**config.mk**
```make
export PLATFORM = asap7
export DESIGN_NAME = dmem_arb
export DESIGN_NICKNAME = d
export VERILOG_FILES = /design/src/rtl/dmem_arb_pkg.sv /design/src/rtl/dmem_arb_starve_cnt.sv /design/src/rtl/dmem_arb.sv
export SDC_FILE = /design/constraint.sdc
export NUM_CORES = 1
export LEC_CHECK = 0
export BUFFER_PORTS_ARGS = -buffer_cell BUFx2_ASAP7_75t_R
export CAP_MARGIN = 20
export CORE_AREA = 1 1 19.4 19.6
export CORNER = WC
export CTS_CLUSTER_DIAMETER = 20
export CTS_CLUSTER_SIZE = 20
export DETAILED_ROUTE_END_ITERATION = 10
export DIE_AREA = 0 0 20.4 20.6
export HOLD_SLACK_MARGIN = 8.0
export SYNTH_ARGS = -nofsm -noshare
export SYNTH_HDL_FRONTEND = slang
export SYNTH_SLANG_ARGS = --single-unit
```
**constraint.sdc**
```tcl
# times in ps, capacitances in fF
create_clock -name iw_clk -period 1710 [get_ports iw_clk]
set_clock_uncertainty 5 [all_clocks]
set_input_delay 256.5 -clock iw_clk [delete_from_list [all_inputs] [get_ports iw_clk]]
set_output_delay 256.5 -clock iw_clk [all_outputs]
set_load 2 [all_outputs]
```
**src/rtl/dmem_arb_pkg.sv**
```systemverilog
// Shared widths, owner codes and helpers for the data-memory arbiter.
package dmem_arb_pkg;

  localparam int HBIT_ADDR = 47;
  localparam int HBIT_DATA = 23;

  // Owner encoding carried in the read tag.
  localparam logic ARB_OWN_P = 1'b0;
  localparam logic ARB_OWN_A = 1'b1;

  // One access as seen by the memory side.
  typedef struct packed {
    logic                 we;
    logic                 is48;
    logic [HBIT_ADDR:0]   addr;
    logic [HBIT_ADDR:0]   wdata;
  } req_t;

  // Outstanding read: captured at the grant edge, consumed one cycle later.
  typedef struct packed {
    logic vld;
    logic owner;
    logic is48;
  } tag_t;

  // Reassemble a response from the two lanes; only the low lane bits are data.
  function automatic logic [HBIT_ADDR:0] merge_rd(input logic               is48,
                                                  input logic [HBIT_ADDR:0] r0,
                                                  input logic [HBIT_ADDR:0] r1);
    logic [HBIT_ADDR:0] v;
    if (is48) v = {r0[HBIT_DATA:0], r1[HBIT_DATA:0]};
    else      v = {{(HBIT_ADDR-HBIT_DATA){1'b0}}, r0[HBIT_DATA:0]};
    return v;
  endfunction

endpackage

```
**src/rtl/dmem_arb_starve_cnt.sv**
```systemverilog
// Saturating refusal counter for the aux requester; sat_o forces a grant.
module dmem_arb_starve_cnt #(
  parameter int MAX = 4
) (
  input  logic clk_i,
  input  logic rst_i,
  input  logic inc_i,
  input  logic clr_i,
  output logic sat_o
);

  localparam int W = (MAX < 1) ? 1 : $clog2(MAX + 1);
  localparam logic [W-1:0] MAX_V = W'(MAX);

  logic [W-1:0] cnt_q, cnt_d;

  // Clear wins over increment; hold once saturated.
  always_comb begin
    cnt_d = cnt_q;
    if (clr_i)                        cnt_d = '0;
    else if (inc_i && cnt_q != MAX_V) cnt_d = cnt_q + 1'b1;
  end

  // Counter register with synchronous reset.
  always_ff @(posedge clk_i) begin
    if (rst_i) cnt_q <= '0;
    else       cnt_q <= cnt_d;
  end

  assign sat_o = (cnt_q == MAX_V);

endmodule

```
**src/rtl/dmem_arb.sv**
```systemverilog
// Two-requester arbiter for the dual-lane data memory: pipeline (P) has
// priority, aux (A) is force-granted after STARVE_MAX refusals. 48-bit
// accesses span lane 0 (addr) and lane 1 (addr+1); read data is routed back
// to its issuer one cycle after the grant.
module dmem_arb
  import dmem_arb_pkg::*;
#(
  parameter int STARVE_MAX = 4
) (
  input  logic                 iw_clk,
  input  logic                 iw_rst,
  // pipeline requester
  input  logic                 iw_p_req,
  input  logic                 iw_p_we,
  input  logic                 iw_p_is48,
  input  logic [HBIT_ADDR:0]   iw_p_addr,
  input  logic [HBIT_ADDR:0]   iw_p_wdata,
  output logic                 ow_p_stall,
  output logic                 ow_p_rvalid,
  output logic [HBIT_ADDR:0]   ow_p_rdata,
  // aux requester
  input  logic                 iw_a_valid,
  output logic                 ow_a_ready,
  input  logic                 iw_a_we,
  input  logic                 iw_a_is48,
  input  logic [HBIT_ADDR:0]   iw_a_addr,
  input  logic [HBIT_ADDR:0]   iw_a_wdata,
  output logic                 ow_a_rvalid,
  output logic [HBIT_ADDR:0]   ow_a_rdata,
  // memory lanes
  output logic                 ow_mem_we0,
  output logic                 ow_mem_we1,
  output logic [HBIT_ADDR:0]   ow_mem_addr0,
  output logic [HBIT_ADDR:0]   ow_mem_addr1,
  output logic [HBIT_ADDR:0]   ow_mem_wdata0,
  output logic [HBIT_ADDR:0]   ow_mem_wdata1,
  output logic                 ow_mem_is48,
  input  logic [HBIT_ADDR:0]   iw_mem_rdata0,
  input  logic [HBIT_ADDR:0]   iw_mem_rdata1
);

  localparam int PADW = HBIT_ADDR - HBIT_DATA;

  logic  sat;
  logic  gnt_a, gnt_p, gnt;
  req_t  p_req, a_req, sel;
  tag_t  tag_q, tag_d;
  logic  [HBIT_ADDR:0] rd;

  assign p_req = '{we: iw_p_we, is48: iw_p_is48, addr: iw_p_addr, wdata: iw_p_wdata};
  assign a_req = '{we: iw_a_we, is48: iw_a_is48, addr: iw_a_addr, wdata: iw_a_wdata};

  // Grant is purely combinational in the request cycle; nothing is granted in reset.
  assign gnt_a = !iw_rst && iw_a_valid && (!iw_p_req || sat);
  assign gnt_p = !iw_rst && iw_p_req && !gnt_a;
  assign gnt   = gnt_a || gnt_p;
  assign sel   = gnt_a ? a_req : p_req;

  assign ow_a_ready = gnt_a;
  assign ow_p_stall = gnt_a && iw_p_req;

  // Refusals of a waiting A; any A grant or idle A restarts the count.
  dmem_arb_starve_cnt #(.MAX(STARVE_MAX)) u_starve (
    .clk_i (iw_clk),
    .rst_i (iw_rst),
    .inc_i (iw_a_valid && !gnt_a),
    .clr_i (gnt_a || !iw_a_valid),
    .sat_o (sat)
  );

  // Lane split of the granted access; memory ports idle at zero otherwise.
  always_comb begin
    ow_mem_we0    = 1'b0;
    ow_mem_we1    = 1'b0;
    ow_mem_addr0  = '0;
    ow_mem_addr1  = '0;
    ow_mem_wdata0 = '0;
    ow_mem_wdata1 = '0;
    ow_mem_is48   = 1'b0;
    if (gnt) begin
      ow_mem_we0    = sel.we;
      ow_mem_we1    = sel.we && sel.is48;
      ow_mem_addr0  = sel.addr;
      ow_mem_addr1  = sel.addr + 1'b1;   // wraps to 0 at the top address
      ow_mem_wdata0 = sel.is48 ? {{PADW{1'b0}}, sel.wdata[HBIT_ADDR:HBIT_DATA+1]}
                               : {{PADW{1'b0}}, sel.wdata[HBIT_DATA:0]};
      ow_mem_wdata1 = {{PADW{1'b0}}, sel.wdata[HBIT_DATA:0]};
      ow_mem_is48   = sel.is48;
    end
  end

  // Tag of a granted read, consumed by the response next cycle.
  always_comb begin
    tag_d       = '0;
    tag_d.vld   = gnt && !sel.we;
    tag_d.owner = gnt_a ? ARB_OWN_A : ARB_OWN_P;
    tag_d.is48  = sel.is48;
  end

  // Tag register; reset drops any in-flight response.
  always_ff @(posedge iw_clk) begin
    if (iw_rst) tag_q <= '0;
    else        tag_q <= tag_d;
  end

  // Response routing: only the owner sees valid data, the other side reads zero.
  always_comb begin
    rd          = merge_rd(tag_q.is48, iw_mem_rdata0, iw_mem_rdata1);
    ow_p_rvalid = !iw_rst && tag_q.vld && (tag_q.owner == ARB_OWN_P);
    ow_a_rvalid = !iw_rst && tag_q.vld && (tag_q.owner == ARB_OWN_A);
    ow_p_rdata  = ow_p_rvalid ? rd : '0;
    ow_a_rdata  = ow_a_rvalid ? rd : '0;
  end

endmodule

```
==> results of run 1 <==
worst paths after layout:
kind	from	endpoint	slack, ps	depth (start not counted)
setup / recovery	iw_rst	ow_mem_addr1[35]	351	10
hold / removal	u_starve.cnt_q[0]	u_starve.cnt_q[0]	112	1
setup reg to reg	u_starve.cnt_q[2]	tag_q[2]	921	7
hold reg to reg	u_starve.cnt_q[0]	u_starve.cnt_q[0]	112	1
logic make-up (layout without fill, tap and decap cells):
family	count (synthesis)	count (layout)	share of synthesized area [%]
buf+inv	173	543	12.8
other cells	1	48	0.0447
compound gates	275	275	29.6
flops	6	6	1.79
simple gates	555	555	54.1
xor+xnor	10	10	1.64
power by group through the flow:
stage / combinational [uW] / clock, uW / sequential (uW)
finish: 55.5 / 3.55 / 3.51
global route: 57.9 / 3.73 / 3.52
detailed placement: 55.2 / 0 / 3.60
global placement: 55.0 / 0 / 3.60
floorplan: 37.0 / 0 / 3.64
CTS: 55.4 / 3.57 / 3.51
Yosys cell counts, types with 2 or more instances:
| master | number | area (um2) |
|---|---|---|
| OA22x2 | 25 | 3.65 |
| AO22x1 | 6 | 0.787 |
| NOR2x1 | 11 | 0.962 |
| AND5x1 | 16 | 1.87 |
| AO21x1 | 150 | 13.1 |
| OAI21x1 | 24 | 2.80 |
| XNOR2x2 | 6 | 0.962 |
| NAND3x1 | 25 | 4.01 |
| BUFx6f | 7 | 1.02 |
| AND2x2 | 167 | 14.6 |
| AND3x2 | 2 | 0.204 |
| OR4x1 | 15 | 1.53 |
| AOI21x1 | 19 | 2.22 |
| OA211x2 | 9 | 1.05 |
| AND3x1 | 197 | 17.2 |
| AO22x2 | 3 | 0.437 |
| AND5x2 | 2 | 0.583 |
| INVx1 | 30 | 1.31 |
| DFFHQNx1 | 6 | 1.75 |
| NOR3x1 | 7 | 1.12 |
| OR3x1 | 22 | 1.92 |
| OA222x2 | 2 | 0.350 |
| OR2x2 | 4 | 0.350 |
| AOI22x1 | 9 | 1.31 |
| OA21x2 | 19 | 1.94 |
| BUFx3 | 4 | 0.350 |
| AO21x2 | 4 | 0.408 |
| XOR2x2 | 4 | 0.642 |
| BUFx2 | 131 | 9.55 |
| NAND2x1 | 37 | 3.24 |
| OR5x1 | 14 | 1.63 |
| AND4x1 | 35 | 3.57 |
metal layers:
layer  track usage, %  part of all wire (%)  up-vias
M4               6.03                    16      278
M6                  0                     0        0
M5               4.21                   6.4        2
M3               22.5                    44     1108
M2               24.1                    33     6100
M7                  0                     0        -
M1                  -                     -     4461
cell type report:
class                      count  area, um2  area share [%]
clock buffer                   3      0.306           0.235
inverter                      30       1.33            1.02
multi-input combinational    840       83.6            64.1
sequential                     6       1.75            1.34
tap                          136       3.97            3.04
tie                           48       2.10            1.61
timing repair buffer         510       37.3            28.6
stage by stage:
step	instances	worst slack [ps]	utilization [%]
2_1_floorplan	1067	770	-
3_3_place_gp	1570	363	38.6
3_5_place_dp	1570	354	38.6
4_1_cts	1573	357	38.7
5_1_grt	1573	313	38.7
6_report	1573	351	38.7
registers in the layout, indices dropped and copies added, names as in the netlist:
register,count
u_starve.cnt_q,3
tag_q,3
critical path, stage by stage:
cell and delay, ps:
BUFx2 47, INVx1 69, NAND2x1 136, AOI211x1 110, AOI22x1 118, AND4x1 131
BUFx2 88, AND5x1 71, AO21x2 27, BUFx2 33
==> run metrics, run 1 <==
CP Class in -> out; Diodes inserted 0; min Tclk post-route 1359 ps; Clock Latency Late Sink 64 ps; Die ar. 420 um2; die width around 20 um; row cnt 68; max-slew violation count 0; post-cts sizing count 0; wire per inst approximately 2.8 um; Leak Pwr 1.76 uW; clk sink count 6; Achievable Freq roughly 0.74 GHz; Final Hold Viols 0; commonest non-fill, non-tap cells in the layout BUFx2 (506), AND3x1 (197), AND2x2 (167); DP Area between 100 and 150 um2; CP Launch Type primary input; drt total wl around 4.3 mm; Mean Syn Cell Area about 0.096 um2; clk buf depth 2; ys async rst share 0%; Routability Congestion between 0.5 and 0.6; internal power roughly 31 uW; First DRT Iteration DRCs about 280; Boundary Pins between 500 and 600; Worst VDD drop roughly 0.14 mV; switching component of the power 29.6 uW; Tot GR Track Use a little under an eighth; DRT M2 WL 1.42 mm; unrepaired setup endpoints after global routing no; CTS tree built; Starting Density between 20 and 30%; Post-route DRC 0; global-route wire length before repair just over 6 mm; drt pass-1 iters 4; P&R area growth vs syn 33.2%; Critical Path AT roughly 1100 ps; DIE HEIGHT ~21 um; largest net degree at the start of global routing a little under 80; CORE AREA approximately 340 um2; setup TNS 0 ps; Syn Inst Count 1,020; Yosys reg bits 6; vias between 10,000 and 15,000; share of cells above drive strength 1 between 50 and 60%; min-delay worst type reg -> reg; Clk network pwr share ~5.7%; grt total ovfl 0; Comb power frac slightly below 90%; CTS clock-pin slew for the worst setup and hold paths between 15 and 20 ps; detailed placement HPWL ~3.6 mm; ANT nets after route 0; Reg power frac ~5.6%; Max FO, Critical Path 19; vias in the first global route about 11,000; CTS buffer count 3; hold buffer count at CTS 0; final cycle utilization of the critical path approximately four fifths; vias per cell about 7.6; distinct cell type count after synthesis 40; postcts setup bufs 0; hold slack around 110 ps; total power draw 62.5 uW; Relative slew margins about an eighth; commonest non-fill, non-tap cell in the layout BUFx2; Root Buffer BUFx4; Pwr per Cell Area roughly 480 nW/um2; Sw Share a little under half; Setup violations, final 0; M4 Wirelength 715 um; Nets between 1,500 and 2,000; Critical Path End Type output port; status complete, no violations; Mapped Area about 100 um2; Top FF cell, synth DFFHQNx1; number of port buffers 494; register area share after synthesis between 1.5 and 2%; worst slew pin tran ~280 ps; fill cell count ~1,900; M3 WL approximately 1.9 mm; Req. time, crit path 1449 ps; post-route cell area ~130 um2; Max-cap violations 0; Ys Warns 1; H-tree Lvls 1
No activity file was read; power rests on OpenSTA's default activity.
==> run 2: changes to the inputs <==
Clock period 1710 ps to 1100 ps, I/O delays scaled along.
==> run 2 against run 1 <==
Against the previous run:
- sequential power grew 55%
- cell area grew 0.65%
- hold slack lost 1.3 ps
- combinational power grew 54%
- non-clock buffer count grew 9
- global-route usage grew 0.064 points
- first-iteration DRC count grew 17%
- utilization grew 0.25 points
- die area is the same
- critical endpoint is now ow_mem_addr1[42]
==> run metrics, run 2 (synthesized netlist as in run 1, its figures left out) <==
status complete, no violations (unchanged); Clock Latency Late Sink 64 ps (about the same); fill cell count 1,949 (was 1,905); Diodes inserted 0 (unchanged); CP Class reg -> out (was in -> out); post-cts sizing count 0 (unchanged); grt total ovfl 0 (unchanged); Root Buffer BUFx4 (unchanged); Boundary Pins 591 (unchanged); Routability Congestion 0.589 (was 0.588); vias 11,900 (about the same); DIE HEIGHT 20.6 um (unchanged); die width 20.4 um (unchanged); CTS tree built (unchanged); min-delay worst type reg -> reg (unchanged); Worst Setup SP u_starve.cnt_q[2] (was iw_rst); wire per inst 2.77 um (was 2.76 um); Starting Density 29.0% (unchanged); Nets 1,744 (was 1,735); setup TNS 0 ps (unchanged); vias in the first global route 10,700 (was 10,900); Hold Crit Start u_starve.cnt_q[0] (unchanged); share of cells above drive strength 1 53.6% (was 53.3%); clk buf depth 2 (unchanged); Max FO, Critical Path 47 (was 19); R2R setup slack 425 ps (was 921 ps); hold buffer count at CTS 0 (unchanged); Worst VDD drop 0.167 mV (was 0.139 mV); Req. time, crit path 930 ps (was 1449 ps); critical path depth in cells 9 (was 10); CTS buffer count 3 (unchanged); CP peak stage delay 135 ps (was 136 ps); drt pass-1 iters 5 (was 4); Worst Path Buf+Inv 3 (was 4); reg2reg path depth 7 (unchanged); Critical R2R Launch u_starve.cnt_q[2] (unchanged); crit-path leading delay family compound AO/OA/AOI/OAI gates (was simple AND/OR/NAND/NOR gates); worst slew pin tran 268 ps (was 280 ps); Setup crit end ow_mem_addr1[42] (was ow_mem_addr1[35]); max-slew violation count 0 (unchanged); Crit-path slowest cell DFFHQNx1 (was NAND2x1); commonest non-fill, non-tap cells in the layout BUFx2 (508), AND3x1 (197), AND2x2 (167) (was BUFx2 (506), AND3x1 (197), AND2x2 (167)); global-route wire length before repair 6.27 mm (was 6.23 mm); min Tclk post-route just under 1000 ps; Pwr per Cell Area 737 nW/um2 (was 480 nW/um2); hold slack 111 ps (was 112 ps); row cnt 68 (unchanged); Final Hold Viols 0 (unchanged); H-tree Lvls 1 (unchanged); top flop regs tag_q: 3 flops, u_starve.cnt_q: 3 flops (unchanged); First DRT Iteration DRCs 326 (was 278); largest net degree at the start of global routing 73 (was 79); ANT nets after route 0 (unchanged); total power draw 96.6 uW (was 62.5 uW); Max-cap violations 0 (unchanged); unrepaired setup endpoints after global routing no (unchanged); Tot GR Track Use 11.7% (was 11.6%); Critical Path AT 821 ps (was 1097 ps); worst-path cell chain INVx1, AO21x2, BUFx5, AO21x1, AO22x1, OR4x1, OR5x1, OAI21x1, BUFx2 (was BUFx2, INVx1, NAND2x1, AOI211x1, AOI22x1, AND4x1, BUFx2, AND5x1, AO21x2, BUFx2); commonest non-fill, non-tap cell in the layout BUFx2 (unchanged); clk sink count 6 (unchanged); detailed placement HPWL 3.65 mm (was 3.58 mm); Relative slew margins 16.1% (was 12.6%); Achievable Freq 1.01 GHz; final cycle utilization of the critical path 90.1%; Critical Path End Type output port (unchanged); CTS clock-pin slew for the worst setup and hold paths 17 ps (about the same); area occupied by multi-input gates 83.6 um2 (unchanged); Setup violations, final 0 (unchanged); drt total wl 4.38 mm (was 4.35 mm); register cell area after layout 1.75 um2 (unchanged); Die ar. 420 um2 (unchanged); Leak Pwr 1.78 uW (was 1.76 uW); number of port buffers 494 (unchanged); CP Launch Type flip-flop (was primary input); reg2reg end tag_q[2] (unchanged); CORE AREA 337 um2 (unchanged); postcts setup bufs 0 (unchanged); Post-route DRC 0 (unchanged); vias per cell 7.54 (was 7.60); P&R area growth vs syn 34.0% (was 33.2%)
[run 2: changes by cell type in the layout (fill, tap and decap cells not counted)]
cell	change
BUFx3	+5
BUFx5	+1
BUFx6f	+1
BUFx2	+2
[run 2: worst min path at each step]
| stage | to | slack, ps | depth (start not counted) |
|---|---|---|---|
| 3_3_place_gp | u_starve.cnt_q[0] | 111 | 1 |
| 6_report | u_starve.cnt_q[0] | 111 | 1 |
| 3_5_place_dp | u_starve.cnt_q[0] | 112 | 1 |
| 5_1_grt | u_starve.cnt_q[0] | 113 | 1 |
| 4_1_cts | u_starve.cnt_q[0] | 112 | 1 |
| 2_1_floorplan | u_starve.cnt_q[0] | 106 | 1 |
[run 2: area by class of cell]
cell class                 instances  share of cell area [%]
tap                              136                    3.02
timing repair buffer             519                    29.1
tie                               48                    1.60
clock buffer                       3                   0.233
inverter                          30                    1.01
sequential                         6                    1.33
multi-input combinational        840                    63.7
[run 2: stage by stage]
step	cells	util, %	setup WS [ps]	cell area, um2
after floorplan	1067	-	343	99.9
after global placement	1579	38.8	140	131
after detailed placement	1579	38.8	133	131
after CTS	1582	38.9	121	131
after global routing	1582	38.9	90.0	131
final	1582	38.9	109	131
[run 2: where the power goes]
group | internal, uW | switching, uW
clock network | 3.80 | 1.77
registers | 5.30 | 0.134
logic | 39.5 | 44.4
total | 48.6 | 46.3
[run 2: per-layer routing]
| layer | global-route usage, % | routed length [um] | share of wire, % | up-vias |
|---|---|---|---|---|
| M7 | 0 | 0 | 0 | - |
| M4 | 6.48 | 725 | 17 | 258 |
| M5 | 3.65 | 248 | 5.7 | 4 |
| M2 | 23.6 | 1420 | 32 | 6158 |
| M3 | 23.2 | 1990 | 45 | 1032 |
| M6 | 0 | 0 | 0 | 2 |
| M1 | - | - | - | 4479 |
[run 2: worst register-to-register path, stage by stage (launching register included)]
cell and delay [ps]:
DFFHQNx1 130, INVx1 71, AO21x2 99, BUFx5 99, BUFx2 140, AND3x1 64
AO21x1 32, NOR2x1 23
